<file path="src/rtl/mem_arb_pkg.sv">
// mem_arb_pkg -- shared types and constants for the two-requester memory arbiter.
//   state_t      : arbiter FSM encoding (IDLE, GNT_I, GNT_D)
//   TIMEOUT_DEF  : default maximum mem_rdy-low wait cycles (0 disables)
//   ERR_DATA_BIT : fill bit for the read data returned on a timed-out access
//   LAST_I/LAST_D: round-robin history values (who was served last)
package mem_arb_pkg;

  typedef enum logic [1:0] {
    IDLE  = 2'd0,
    GNT_I = 2'd1,
    GNT_D = 2'd2
  } state_t;

  localparam int   TIMEOUT_DEF  = 15;
  localparam logic ERR_DATA_BIT = 1'b0;

  localparam logic LAST_I = 1'b0;
  localparam logic LAST_D = 1'b1;

endpackage

</file>
<file path="src/rtl/mem_arb_if.sv">
// mem_arb_if -- bundle of the fetch port, data port and memory port of mem_arb.
//   slave  : the arbiter's view (requests and memory response in, acks and memory strobes out)
//   master : the environment's view (requesters plus memory model)
interface mem_arb_if #(
  parameter int AW = 32,
  parameter int DW = 32
);
  logic          i_req;
  logic [AW-1:0] i_addr;
  logic          i_ack;
  logic [DW-1:0] i_rdata;
  logic          i_err;

  logic          d_req;
  logic          d_we;
  logic [AW-1:0] d_addr;
  logic [DW-1:0] d_wdata;
  logic          d_ack;
  logic [DW-1:0] d_rdata;
  logic          d_err;

  logic          mem_en;
  logic          mem_we;
  logic [AW-1:0] mem_addr;
  logic [DW-1:0] mem_wdata;
  logic [DW-1:0] mem_rdata;
  logic          mem_rdy;

  modport slave (
    input  i_req, i_addr, d_req, d_we, d_addr, d_wdata, mem_rdata, mem_rdy,
    output i_ack, i_rdata, i_err, d_ack, d_rdata, d_err,
           mem_en, mem_we, mem_addr, mem_wdata
  );

  modport master (
    output i_req, i_addr, d_req, d_we, d_addr, d_wdata, mem_rdata, mem_rdy,
    input  i_ack, i_rdata, i_err, d_ack, d_rdata, d_err,
           mem_en, mem_we, mem_addr, mem_wdata
  );

endinterface

</file>
<file path="src/rtl/mem_arb_rr_arb2.sv">
// rr_arb2 -- two-way round-robin picker (combinational).
//   req[1:0] : eligible requests, bit 0 = fetch (I), bit 1 = data (D)
//   last     : requester served last (0 = I, 1 = D)
//   gnt[1:0] : one-hot winner, or zero when nothing is requested
module rr_arb2 (
  input  logic [1:0] req,
  input  logic       last,
  output logic [1:0] gnt
);

  always_comb begin
    gnt = 2'b00;
    case (req)
      2'b01:   gnt = 2'b01;
      2'b10:   gnt = 2'b10;
      // contention: the side not served last wins
      2'b11:   gnt = last ? 2'b01 : 2'b10;
      default: gnt = 2'b00;
    endcase
  end

endmodule

</file>
<file path="src/rtl/mem_arb.sv">
// mem_arb -- arbitrates an instruction-fetch port and a data port onto one
// single-outstanding memory port, with round-robin fairness and a wait timeout.
//   clk, rst : clock and asynchronous active-low reset
//   bus      : mem_arb_if.slave (fetch/data request ports and memory port)
// Parameters: AW/DW address/data width, TIMEOUT max mem_rdy-low cycles (0 = off).
//
// state | meaning
// IDLE  | no access in flight, picking the next eligible requester
// GNT_I | fetch access on the memory port, waiting for mem_rdy
// GNT_D | data access on the memory port, waiting for mem_rdy
module mem_arb
  import mem_arb_pkg::*;
#(
  parameter int AW      = 32,
  parameter int DW      = 32,
  parameter int TIMEOUT = TIMEOUT_DEF
) (
  input logic      clk,
  input logic      rst,
  mem_arb_if.slave bus
);

  // the counter only has to reach TIMEOUT-1: the edge that would make it
  // TIMEOUT is the abort edge
  localparam int CW = (TIMEOUT > 1) ? $clog2(TIMEOUT) : 1;

  state_t        state;
  logic          last;
  logic [CW-1:0] wait_cnt;
  logic          mem_en_q, mem_we_q;
  logic [AW-1:0] mem_addr_q;
  logic [DW-1:0] mem_wdata_q;
  logic          i_ack_q, i_err_q, d_ack_q, d_err_q;
  logic [DW-1:0] i_rdata_q, d_rdata_q;
  logic [1:0]    elig, gnt;
  logic          timeout_hit;

  // a requester still holds req during its ack cycle; that request is stale
  assign elig = {bus.d_req & ~d_ack_q, bus.i_req & ~i_ack_q};

  rr_arb2 u_rr (
    .req  (elig),
    .last (last),
    .gnt  (gnt)
  );

  assign timeout_hit = (TIMEOUT > 0) && (wait_cnt == CW'(TIMEOUT - 1));

  always_ff @(posedge clk or negedge rst) begin
    if (!rst) begin
      state       <= IDLE;
      last        <= LAST_D;
      wait_cnt    <= '0;
      mem_en_q    <= 1'b0;
      mem_we_q    <= 1'b0;
      mem_addr_q  <= '0;
      mem_wdata_q <= '0;
      i_ack_q     <= 1'b0;
      i_err_q     <= 1'b0;
      i_rdata_q   <= '0;
      d_ack_q     <= 1'b0;
      d_err_q     <= 1'b0;
      d_rdata_q   <= '0;
    end else begin
      i_ack_q <= 1'b0;
      i_err_q <= 1'b0;
      d_ack_q <= 1'b0;
      d_err_q <= 1'b0;
      case (state)
        IDLE: begin
          if (gnt[0]) begin
            state       <= GNT_I;
            mem_en_q    <= 1'b1;
            mem_we_q    <= 1'b0;
            mem_addr_q  <= bus.i_addr;
            mem_wdata_q <= '0;
            wait_cnt    <= '0;
          end else if (gnt[1]) begin
            state       <= GNT_D;
            mem_en_q    <= 1'b1;
            mem_we_q    <= bus.d_we;
            mem_addr_q  <= bus.d_addr;
            mem_wdata_q <= bus.d_wdata;
            wait_cnt    <= '0;
          end
        end
        GNT_I, GNT_D: begin
          // mem_rdy takes priority over a timeout on the same edge
          if (bus.mem_rdy || timeout_hit) begin
            state    <= IDLE;
            mem_en_q <= 1'b0;
            if (state == GNT_I) begin
              i_ack_q   <= 1'b1;
              i_err_q   <= ~bus.mem_rdy;
              i_rdata_q <= bus.mem_rdy ? bus.mem_rdata : {DW{ERR_DATA_BIT}};
              last      <= LAST_I;
            end else begin
              d_ack_q   <= 1'b1;
              d_err_q   <= ~bus.mem_rdy;
              d_rdata_q <= bus.mem_rdy ? bus.mem_rdata : {DW{ERR_DATA_BIT}};
              last      <= LAST_D;
            end
          end else begin
            wait_cnt <= wait_cnt + 1'b1;
          end
        end
        default: state <= IDLE;
      endcase
    end
  end

  assign bus.mem_en    = mem_en_q;
  assign bus.mem_we    = mem_we_q;
  assign bus.mem_addr  = mem_addr_q;
  assign bus.mem_wdata = mem_wdata_q;
  assign bus.i_ack     = i_ack_q;
  assign bus.i_err     = i_err_q;
  assign bus.i_rdata   = i_rdata_q;
  assign bus.d_ack     = d_ack_q;
  assign bus.d_err     = d_err_q;
  assign bus.d_rdata   = d_rdata_q;

endmodule
</file>
<file path="src/flat_wrapper.sv">
// flat-port wrapper written by rule: the top's interface ports become plain ports
module mem_arb_flat import mem_arb_pkg::*;
#(
  parameter int AW      = 32,
  parameter int DW      = 32,
  parameter int TIMEOUT = TIMEOUT_DEF
)
  (clk, rst, bus_i_req, bus_i_addr, bus_d_req, bus_d_we, bus_d_addr, bus_d_wdata, bus_mem_rdata, bus_mem_rdy, bus_i_ack, bus_i_rdata, bus_i_err, bus_d_ack, bus_d_rdata, bus_d_err, bus_mem_en, bus_mem_we, bus_mem_addr, bus_mem_wdata);
  mem_arb_if #(.AW(AW), .DW(DW)) bus_i ();
  input logic clk;
  input logic rst;
  input wire logic [$bits(bus_i.i_req)-1:0] bus_i_req;
  input wire logic [$bits(bus_i.i_addr)-1:0] bus_i_addr;
  input wire logic [$bits(bus_i.d_req)-1:0] bus_d_req;
  input wire logic [$bits(bus_i.d_we)-1:0] bus_d_we;
  input wire logic [$bits(bus_i.d_addr)-1:0] bus_d_addr;
  input wire logic [$bits(bus_i.d_wdata)-1:0] bus_d_wdata;
  input wire logic [$bits(bus_i.mem_rdata)-1:0] bus_mem_rdata;
  input wire logic [$bits(bus_i.mem_rdy)-1:0] bus_mem_rdy;
  output wire logic [$bits(bus_i.i_ack)-1:0] bus_i_ack;
  output wire logic [$bits(bus_i.i_rdata)-1:0] bus_i_rdata;
  output wire logic [$bits(bus_i.i_err)-1:0] bus_i_err;
  output wire logic [$bits(bus_i.d_ack)-1:0] bus_d_ack;
  output wire logic [$bits(bus_i.d_rdata)-1:0] bus_d_rdata;
  output wire logic [$bits(bus_i.d_err)-1:0] bus_d_err;
  output wire logic [$bits(bus_i.mem_en)-1:0] bus_mem_en;
  output wire logic [$bits(bus_i.mem_we)-1:0] bus_mem_we;
  output wire logic [$bits(bus_i.mem_addr)-1:0] bus_mem_addr;
  output wire logic [$bits(bus_i.mem_wdata)-1:0] bus_mem_wdata;
  assign bus_i.i_req = bus_i_req;
  assign bus_i.i_addr = bus_i_addr;
  assign bus_i.d_req = bus_d_req;
  assign bus_i.d_we = bus_d_we;
  assign bus_i.d_addr = bus_d_addr;
  assign bus_i.d_wdata = bus_d_wdata;
  assign bus_i.mem_rdata = bus_mem_rdata;
  assign bus_i.mem_rdy = bus_mem_rdy;
  assign bus_i_ack = bus_i.i_ack;
  assign bus_i_rdata = bus_i.i_rdata;
  assign bus_i_err = bus_i.i_err;
  assign bus_d_ack = bus_i.d_ack;
  assign bus_d_rdata = bus_i.d_rdata;
  assign bus_d_err = bus_i.d_err;
  assign bus_mem_en = bus_i.mem_en;
  assign bus_mem_we = bus_i.mem_we;
  assign bus_mem_addr = bus_i.mem_addr;
  assign bus_mem_wdata = bus_i.mem_wdata;
  mem_arb #(.AW(AW), .DW(DW), .TIMEOUT(TIMEOUT)) u_core (.clk(clk), .rst(rst), .bus(bus_i));
endmodule
</file>
<file path="config.mk">
export PLATFORM = asap7
export DESIGN_NAME = mem_arb_flat
export DESIGN_NICKNAME = d
export VERILOG_FILES = /design/src/rtl/mem_arb_pkg.sv /design/src/rtl/mem_arb_if.sv /design/src/rtl/mem_arb_rr_arb2.sv /design/src/rtl/mem_arb.sv /design/src/flat_wrapper.sv
export SDC_FILE = /design/constraint.sdc
export NUM_CORES = 1
export LEC_CHECK = 0
export ABC_AREA = 1
export BUFFER_PORTS_ARGS = -buffer_cell BUFx2_ASAP7_75t_R
export CAP_MARGIN = 20
export CORE_MARGIN = 1.5
export CORE_UTILIZATION = 56
export CORNER = TC
export CTS_BUF_LIST = BUFx16f_ASAP7_75t_R
export DETAILED_ROUTE_END_ITERATION = 6
export PLACE_DENSITY = 0.84
export SLEW_MARGIN = 10
export SYNTH_ARGS = -nofsm -noshare
export SYNTH_HDL_FRONTEND = slang
export SYNTH_SLANG_ARGS = --single-unit
</file>
<file path="constraint.sdc">
# times in ps, capacitances in fF
create_clock -name clk -period 690 [get_ports clk]
set_input_delay 69 -clock clk [delete_from_list [all_inputs] [get_ports clk]]
set_output_delay 69 -clock clk [all_outputs]
set_load 1 [all_outputs]
</file>
==> results of run 1 <==
-- layer usage --
layer | part of all wire (%) | up-vias
M6 | 0 | 0
M1 | - | 2936
M5 | 8.0 | 0
M3 | 44 | 661
M2 | 33 | 4100
M4 | 15 | 183
M7 | 0 | -
-- placed cells by master, fill, tap and decap left out, drive strengths merged, types with 3 or more instances in the layout --
master     instances
TIEHI            141
INV              223
NAND2             89
NOR2              40
OAI21            163
BUF              289
OR3               67
AOI21              5
AND2               3
DFFASRHQN        141
-- worst max-delay path: stages (launching register included) --
cell and delay (ps):
DFFASRHQNx1 66, AND3x1 32, NOR2x2 76, INVx3 98, NAND2x2 126, OAI21x1 26
-- area by class of cell --
class                           instances  area (µm²)  share of cell area, %
Sequential cell                       141        53.5                   39.0
Multi-Input combinational cell        373        38.0                   27.7
Timing Repair Buffer                  272        20.7                   15.1
Inverter                              210        9.30                   6.79
Tie cell                              141        6.17                   4.50
Clock buffer                           17        5.45                   3.98
Tap cell                              100        2.92                   2.13
Clock inverter                         13       0.962                  0.703
-- stage by stage --
step                setup slack [ps]  instances
finish                           212       1267
CTS                              222       1267
global placement                 215       1235
global route                     193       1267
floorplan                        434        904
detailed placement               212       1237
-- power groups by stage --
stage          combinational (µW)  sequential (µW)  clock (µW)
2_1_floorplan                 407              457           0
3_3_place_gp                  566              463           0
3_5_place_dp                  584              465           0
4_1_cts                       585              462         286
5_1_grt                       615              467         295
6_report                      580              461         284
-- how the worst max path moves through the flow --
stage                               endpoint  slack [ps]  cells past startpoint
finish              u_core.bus.mem_wdata[25]         212                      5
global route        u_core.bus.mem_wdata[25]         193                      5
CTS                          u_core.state[1]         222                      5
detailed placement           u_core.state[1]         212                      6
global placement             u_core.state[1]         215                      6
floorplan             u_core.bus.i_rdata[10]         434                      6
-- kinds of logic after synthesis --
kind of cell	Yosys count	share of synthesized area [%]
AO/OA/AOI/OAI	172	19.2
XOR/XNOR	1	0.153
buffers and inverters	249	12.6
flip-flops	141	51.1
other	1	0.0418
AND/OR/NAND/NOR	200	17.0
-- state kept, by name, indices dropped and copies added, names as in the netlist --
register and cells:
u_core.bus.i_rdata 32, u_core.bus.d_err 1, u_core.last 1, u_core.bus.i_ack 1, u_core.bus.i_err 1, u_core.bus.d_ack 1, u_core.bus.d_rdata 32, u_core.bus.mem_we 1
u_core.state 2, u_core.bus.mem_wdata 32, u_core.bus.mem_addr 32, u_core.bus.mem_en 1, u_core.wait_cnt 4
==> impl_metrics.env, run 1 <==
export IMPL_status="completed"
export IMPL_ir_drop_mv=3.76
export IMPL_grt_max_degree=73
export IMPL_synthArstFlopShare_pct=100
export IMPL_ff2ff_path_depth=5
export IMPL_tightestPinTransition_ps=270
export IMPL_fin_crit_sh_pct=69.3
export IMPL_p_per_area_nw_per_um2=9680
export IMPL_post_cts_resized=0
export IMPL_min_path_type="in -> async"
export IMPL_drt_antenna_violating_nets=0
export IMPL_core_um2=184
export IMPL_nets=1290
export IMPL_maxCapViolations=0
export IMPL_ys_seq_area_share_pct=51.1
export IMPL_synthMostInstantiatedCell="INVx1"
export IMPL_synth_cell_types=23
export IMPL_start_util_pct=56.9
export IMPL_grt_pass1_wl_um=3800
export IMPL_rsz0062_at_grt="no"
export IMPL_required_ps=735
export IMPL_fin_util_pct=74.5
export IMPL_clk_latency_ps=60
export IMPL_clock_skew_ps=7.79
export IMPL_firstDrtPassIters=4
export IMPL_hpwl_um=1840
export IMPL_grt_ovfl_total=0
export IMPL_wl_m2_um=811
export IMPL_power_leakage_uw=0.0898
export IMPL_worst_setup_path_type="reg -> reg"
export IMPL_synth_top_cell_area_share_pct=51.1
export IMPL_ys_top_cells_by_count="207 x INVx1, 163 x OAI21x1, 141 x DFFASRHQNx1"
export IMPL_wl_um=2440
export IMPL_use_m4_pct=5.18
export IMPL_tns_ps=0
export IMPL_synth_cells=764
export IMPL_drive_gt1_share_pct=26.9
export IMPL_pwr_share_clk_pct=21.4
export IMPL_route_m3_wl_um=1080
export IMPL_place_area_um2=130
export IMPL_r2r_end="u_core.bus.mem_wdata[25]"
export IMPL_intPower_uw=812
export IMPL_hold_viol=0
export IMPL_crit_path_end_kind="flop"
export IMPL_power_uw=1330
export IMPL_rows=50
export IMPL_cts_sinks=141
export IMPL_swShare_pct=38.7
export IMPL_syn_to_final_growth_pct=30.9
export IMPL_io_pins=268
export IMPL_place_congestion=0.556
export IMPL_yosys_area_top_type="DFFASRHQNx1"
export IMPL_clkTransAtPathRegs_ps=12
export IMPL_startpoint_type="flop"
export IMPL_synthTopCellsByArea="DFFASRHQNx1 51%, OAI21x1 18%, INVx1 8.7%"
export IMPL_rr_startpoint="u_core.bus.d_ack"
export IMPL_root_buffer="BUFx16f"
export IMPL_rrSetupSlack_ps=212
export IMPL_cts_max_path_buffers=2
export IMPL_fill_cells=981
export IMPL_h_tree_depth=4
export IMPL_numCtsBuffers=17
export IMPL_drt_iter0_drc=182
export IMPL_ys_flop_type="DFFASRHQNx1"
export IMPL_grt_usage_pct=10.7
export IMPL_vias_per_cell=6.22
export IMPL_m3_usage_pct=19.1
export IMPL_port_buffers=267
export IMPL_p_comb_share_pct=43.7
export IMPL_fp_dieH_um=16.7
export IMPL_routedWlPerCell_um=1.93
export IMPL_setup_viol=0
export IMPL_p_switching_uw=513
export IMPL_period_minus_slack_ps=478
export IMPL_die_area_um2=278
export IMPL_grt_busiest_layer="M2"
export IMPL_antenna_cells_inserted=0
export IMPL_seq_power_share_pct=34.8
export IMPL_ys_ff_latch=141
export IMPL_cp_max_fo=34
export IMPL_crit_start="u_core.bus.d_ack"
export IMPL_die_width_um=16.7
export IMPL_cp_arrival_ps=523
export IMPL_slew_limit_headroom_pct=15.5
export IMPL_slew_violations=0
export IMPL_m2_usage_pct=23.5
export IMPL_via_count=7880
export IMPL_finalInstanceArea_um2=137
export IMPL_avgSynthCellArea_um2=0.137
export IMPL_drc=0
export IMPL_cts_setup_buffers=0
export IMPL_hold_buffers=0
export IMPL_fmax_mhz=2090
export IMPL_syn_area_um2=105
export IMPL_hold_slack_ps=24.2
export IMPL_wl_m4_um=357
export IMPL_yosys_warnings=1
export IMPL_cts_tree="done"
export IMPL_first_global_vias=7172
Note: power is estimated with default switching activity, not from simulation.
==> run 2: changes to the inputs <==
--- a/config.mk
+++ b/config.mk
@@ -9,11 +9,11 @@
 export BUFFER_PORTS_ARGS = -buffer_cell BUFx2_ASAP7_75t_R
 export CAP_MARGIN = 20
 export CORE_MARGIN = 1.5
-export CORE_UTILIZATION = 56
+export CORE_UTILIZATION = 52
 export CORNER = TC
 export CTS_BUF_LIST = BUFx16f_ASAP7_75t_R
 export DETAILED_ROUTE_END_ITERATION = 6
-export PLACE_DENSITY = 0.84
+export PLACE_DENSITY = 0.79
 export SLEW_MARGIN = 10
 export SYNTH_ARGS = -nofsm -noshare
 export SYNTH_HDL_FRONTEND = slang
==> constraint.sdc (replaced) <==
# times in ps, capacitances in fF
create_clock -name clk -period 460 [get_ports clk]
set_input_delay 46 -clock clk [delete_from_list [all_inputs] [get_ports clk]]
set_output_delay 46 -clock clk [all_outputs]
set_load 1 [all_outputs]
==> run 2 against run 1 <==
Net effect:
- largest cell class unchanged
- global-route usage is 0.56 points lower
- die area up 6.3%
- clock skew down 2.7 ps
- hold slack got worse by 18 ps
- sequential power grew 50%
- register-to-register slack lost 74 ps
==> impl_metrics.env, run 2 (synthesis results as in run 1) <==
export IMPL_status="completed"
export IMPL_p_switching_uw=764
export IMPL_clkTransAtPathRegs_ps=12
export IMPL_power_leakage_uw=0.0891
export IMPL_rows=52
export IMPL_grt_ovfl_total=0
export IMPL_cts_tree="done"
export IMPL_grt_usage_pct=10.1
export IMPL_antenna_cells_inserted=0
export IMPL_drt_iter0_drc=109
export IMPL_place_area_um2=130
export IMPL_grt_max_degree=68
export IMPL_min_path_type="in -> reg"
export IMPL_start_util_pct=52.7
export IMPL_rr_startpoint="u_core.wait_cnt[0]"
export IMPL_io_pins=268
export IMPL_drt_antenna_violating_nets=0
export IMPL_worst_hold_startpoint="bus_d_wdata[1]"
export IMPL_syn_to_final_growth_pct=30.8
export IMPL_first_global_vias=7397
export IMPL_hold_viol=0
export IMPL_h_tree_depth=4
export IMPL_p_per_area_nw_per_um2=14400
export IMPL_startpoint_type="flop"
export IMPL_pwr_share_clk_pct=21.6
export IMPL_post_cts_resized=0
export IMPL_die_area_um2=295
export IMPL_fp_dieH_um=17.2
export IMPL_numCtsBuffers=17
export IMPL_worst_setup_path_type="reg -> reg"
export IMPL_fin_crit_sh_pct=70.0
export IMPL_fmax_mhz=3110
export IMPL_vias_per_cell=6.08
export IMPL_core_um2=199
export IMPL_via_count=7762
export IMPL_cp_arrival_ps=351
export IMPL_die_width_um=17.2
export IMPL_tns_ps=0
export IMPL_ir_drop_mv=4.76
export IMPL_tightestPinTransition_ps=229
export IMPL_cts_max_path_buffers=2
export IMPL_cts_setup_buffers=0
export IMPL_finalInstanceArea_um2=137
export IMPL_root_buffer="BUFx16f"
export IMPL_crit_start="u_core.wait_cnt[0]"
export IMPL_nets=1294
export IMPL_final_cell_mix="266 x BUFx2, 208 x INVx1, 163 x OAI21x1"
export IMPL_routedWlPerCell_um=1.89
export IMPL_required_ps=489
export IMPL_wl_um=2410
export IMPL_cts_sinks=141
export IMPL_maxCapViolations=0
export IMPL_p_comb_share_pct=43.3
export IMPL_place_congestion=0.566
export IMPL_port_buffers=267
export IMPL_firstDrtPassIters=4
export IMPL_hold_buffers=0
export IMPL_setup_viol=0
export IMPL_grt_pass1_wl_um=3870
export IMPL_clk_latency_ps=58
export IMPL_clock_skew_ps=5.07
export IMPL_hpwl_um=1850
export IMPL_period_minus_slack_ps=322
export IMPL_seq_power_share_pct=35.1
export IMPL_cp_max_fo=34
export IMPL_intPower_uw=1200
export IMPL_final_common_cell="BUFx2"
export IMPL_slew_limit_headroom_pct=28.5
export IMPL_crit_path_end_kind="flop"
export IMPL_swShare_pct=38.8
export IMPL_slew_violations=0
export IMPL_drive_gt1_share_pct=27.2
export IMPL_drc=0
export IMPL_rsz0062_at_grt="no"
## run 2: power groups by stage
stage / clock network (µW) / registers, µW / logic [µW]
2_1_floorplan: 0 / 685 / 611
3_3_place_gp: 0 / 695 / 853
3_5_place_dp: 0 / 696 / 861
6_report: 425 / 691 / 852
4_1_cts: 430 / 692 / 863
5_1_grt: 442 / 702 / 909
## run 2: critical path, cell delays in order, from the launching register on
cell,delay (ps)
DFFASRHQNx1,86
INVx4,18
NOR2x1,16
AOI21x1,38
NOR2x2,75
OAI21x1,32
## run 2: stage by stage
stage | hold WS (ps) | total power, µW | worst slack [ps] | util [%] | cells
2_1_floorplan | 19.3 | 1300 | 204 | - | 904
3_3_place_gp | 55.7 | 1550 | 145 | 65.6 | 1245
3_5_place_dp | 55.7 | 1560 | 142 | 65.6 | 1245
4_1_cts | 4.90 | 1990 | 142 | 68.9 | 1277
5_1_grt | 4.82 | 2050 | 128 | 68.9 | 1277
6_report | 6.63 | 1970 | 138 | 68.9 | 1277
## run 2: worst paths after layout
| check | endpoint | slack [ps] | cells past startpoint |
|---|---|---|---|
| worst max-delay path | u_core.bus.d_rdata[10] | 138 | 5 |
| worst min-delay path | u_core.bus.mem_wdata[1] | 7 | 3 |
| worst max register to register | u_core.bus.d_rdata[10] | 138 | 5 |
| worst min register to register | u_core.last | 55 | 1 |
| max in group asynchronous | u_core.bus.mem_addr[9] | 323 | 2 |
| min in group asynchronous | u_core.bus.mem_wdata[20] | 9 | 1 |
## run 2: layer usage
layer	GRT usage, %	wire (µm)	vias up
M6	0	0	0
M7	0	0	-
M2	22.3	830	4055
M1	-	-	2946
M5	5.13	188	0
M3	17.9	1060	580
M4	5.05	337	181
## run 2: cell type report
cell class	instances	area (µm²)
sequential	141	53.5
multi-input combinational	373	38.0
clock buffer	17	5.45
inverter	210	9.30
tie	141	6.17
fill	1124	61.8
timing repair buffer	276	20.4
tap	104	3.03
clock inverter	15	1.04
==> run 3: changes to the inputs <==
--- a/config.mk
+++ b/config.mk
@@ -9,11 +9,11 @@
 export BUFFER_PORTS_ARGS = -buffer_cell BUFx2_ASAP7_75t_R
 export CAP_MARGIN = 20
 export CORE_MARGIN = 1.5
-export CORE_UTILIZATION = 52
+export CORE_UTILIZATION = 47
 export CORNER = TC
 export CTS_BUF_LIST = BUFx16f_ASAP7_75t_R
 export DETAILED_ROUTE_END_ITERATION = 6
-export PLACE_DENSITY = 0.79
+export PLACE_DENSITY = 0.75
 export SLEW_MARGIN = 10
 export SYNTH_ARGS = -nofsm -noshare
 export SYNTH_HDL_FRONTEND = slang
==> constraint.sdc (replaced) <==
# times in ps, capacitances in fF
create_clock -name clk -period 285 [get_ports clk]
set_input_delay 28.5 -clock clk [delete_from_list [all_inputs] [get_ports clk]]
set_output_delay 28.5 -clock clk [all_outputs]
set_load 1 [all_outputs]
==> run 3 against run 2 <==
Net effect:
- global-route usage about the same
- combinational power grew 82%
- final area is 6.9% higher
- non-clock buffer count up 117
- clock power increased by 63%
- hold slack got worse by 5.5 ps
- routed wire length increased by 10%
- core utilization decreased by 1.6 points
- largest cell class unchanged
==> impl_metrics.env, run 3 (synthesis results as in run 1) <==
export IMPL_status="completed"
export IMPL_drc=0
export IMPL_drt_iter0_drc=133
export IMPL_hpwl_um=1930
export IMPL_start_util_pct=48.1
export IMPL_place_congestion=0.539
export IMPL_io_pins=268
export IMPL_ff2ff_path_depth=7
export IMPL_crit_path_end_kind="flop"
export IMPL_min_path_type="in -> async"
export IMPL_startpoint_type="flop"
export IMPL_port_buffers=267
export IMPL_rr_startpoint="u_core.bus.i_ack"
export IMPL_slew_violations=0
export IMPL_clkTransAtPathRegs_ps=12
export IMPL_cts_sinks=141
export IMPL_firstDrtPassIters=4
export IMPL_h_tree_depth=4
export IMPL_vias_per_cell=6.07
export IMPL_drt_antenna_violating_nets=0
export IMPL_cts_tree="done"
export IMPL_crit_chain="NAND2x1 > AOI21x1 > INVx3 > BUFx10 > NAND2x1 > OAI21x1 > BUFx2"
export IMPL_first_global_vias=7937
export IMPL_hold_viol=0
export IMPL_wl_um=2660
export IMPL_tightestPinTransition_ps=114
export IMPL_syn_to_final_growth_pct=39.8
export IMPL_nets=1411
export IMPL_fmax_mhz=3530
export IMPL_die_area_um2=321
export IMPL_final_common_cell="BUFx2"
export IMPL_period_minus_slack_ps=283
export IMPL_numCtsBuffers=17
export IMPL_clk_latency_ps=61
export IMPL_required_ps=323
export IMPL_cp_max_fo=38
export IMPL_cpMostUsedCell="NAND2x1"
export IMPL_rrSetupSlack_ps=2
export IMPL_place_inst=1264
export IMPL_route_m3_wl_um=1220
export IMPL_grt_pass1_wl_um=4190
export IMPL_clock_skew_ps=9.03
export IMPL_die_width_um=17.9
export IMPL_wl_m2_um=901
export IMPL_worst_setup_path_type="reg -> reg"
export IMPL_drive_gt1_share_pct=33.8
export IMPL_via_count=8470
export IMPL_wl_m4_um=331
export IMPL_grt_usage_pct=10.1
export IMPL_grt_max_degree=67
export IMPL_antenna_cells_inserted=0
export IMPL_routedWlPerCell_um=1.90
export IMPL_p_per_area_nw_per_um2=22900
export IMPL_final_cell_mix="367 x BUFx2, 207 x INVx1, 163 x OAI21x1"
export IMPL_slew_limit_headroom_pct=64.3
export IMPL_cp_arrival_ps=321
export IMPL_ir_drop_mv=6.79
export IMPL_root_buffer="BUFx16f"
export IMPL_rsz0062_at_grt="no"
export IMPL_core_um2=217
export IMPL_setup_viol=0
export IMPL_fin_crit_sh_pct=99.3
export IMPL_grt_ovfl_total=0
export IMPL_crit_slowest_cell="DFFASRHQNx1"
export IMPL_cts_max_path_buffers=2
export IMPL_crit_path_max_incr_delay_ps=62
export IMPL_r2r_end="u_core.bus.mem_addr[27]"
export IMPL_fp_dieH_um=17.9
export IMPL_maxCapViolations=0
export IMPL_rows=54
export IMPL_layoutNonFillerInstCount=1396
export IMPL_tns_ps=0
export IMPL_power_leakage_uw=0.0994
-- run 3: per-layer routing --
| metal | part of all wire (%) | up-vias | global-route usage, % |
|---|---|---|---|
| M2 | 34 | 4462 | 22.7 |
| M7 | 0 | - | 0 |
| M1 | - | 3178 | - |
| M5 | 7.5 | 0 | 4.54 |
| M4 | 12 | 186 | 4.22 |
| M3 | 46 | 644 | 18.7 |
| M6 | 0 | 0 | 0 |
-- run 3: critical path, delay by kind of cell (launching register included) --
family                 cells  cell delay (ps)
buffers and inverters      3               81
flip-flops                 1               62
AND/OR/NAND/NOR            2               53
AO/OA/AOI/OAI              2               39
-- run 3: how the worst max path moves through the flow --
| stage | start | slack [ps] | end |
|---|---|---|---|
| detailed placement | u_core.state[0] | 28 | u_core.bus.d_rdata[19] |
| finish | u_core.bus.i_ack | 2 | u_core.bus.mem_addr[27] |
| CTS | u_core.state[0] | 19 | u_core.bus.mem_addr[30] |
| global route | u_core.bus.i_ack | 1 | u_core.bus.mem_addr[30] |
| global placement | u_core.state[0] | 31 | u_core.bus.d_rdata[10] |
| floorplan | u_core.wait_cnt[0] | 29 | u_core.bus.i_rdata[10] |
-- run 3: cell type report --
cell class	count	area, µm²
sequential	141	53.5
tie	141	6.17
inverter	210	9.30
multi-input combinational	373	38.0
fill	1104	71.1
clock buffer	17	5.45
timing repair buffer	393	29.8
tap	108	3.15
clock inverter	13	0.991
-- run 3: metrics by stage --
stage          power (µW)  hold WS (ps)  worst slack [ps]  instance area, µm²  util, %
2_1_floorplan        2090          1.83              29.1                 111        -
3_5_place_dp         2550          51.1              27.9                 132     60.9
6_report             3350          1.14              1.99                 146     67.3
4_1_cts              3360        0.0884              19.2                 146     67.1
5_1_grt              3480         0.179              1.39                 146     67.3
3_3_place_gp         2540          50.6              31.2                 132     60.9
-- run 3: timing repair --
action,CTS,global route
endpoints found under the hold margin,99,4
resized for setup,0,1
endpoints found under the setup margin,0,5
setup buffers,0,1
hold buffers,98,3
-- run 3: power breakdown --
| part | internal [µW] | leakage (µW) | switching, µW |
|---|---|---|---|
| sequential | 957 | 0.0238 | 157 |
| clock | 424 | 0.00977 | 269 |
| combinational | 677 | 0.0658 | 869 |
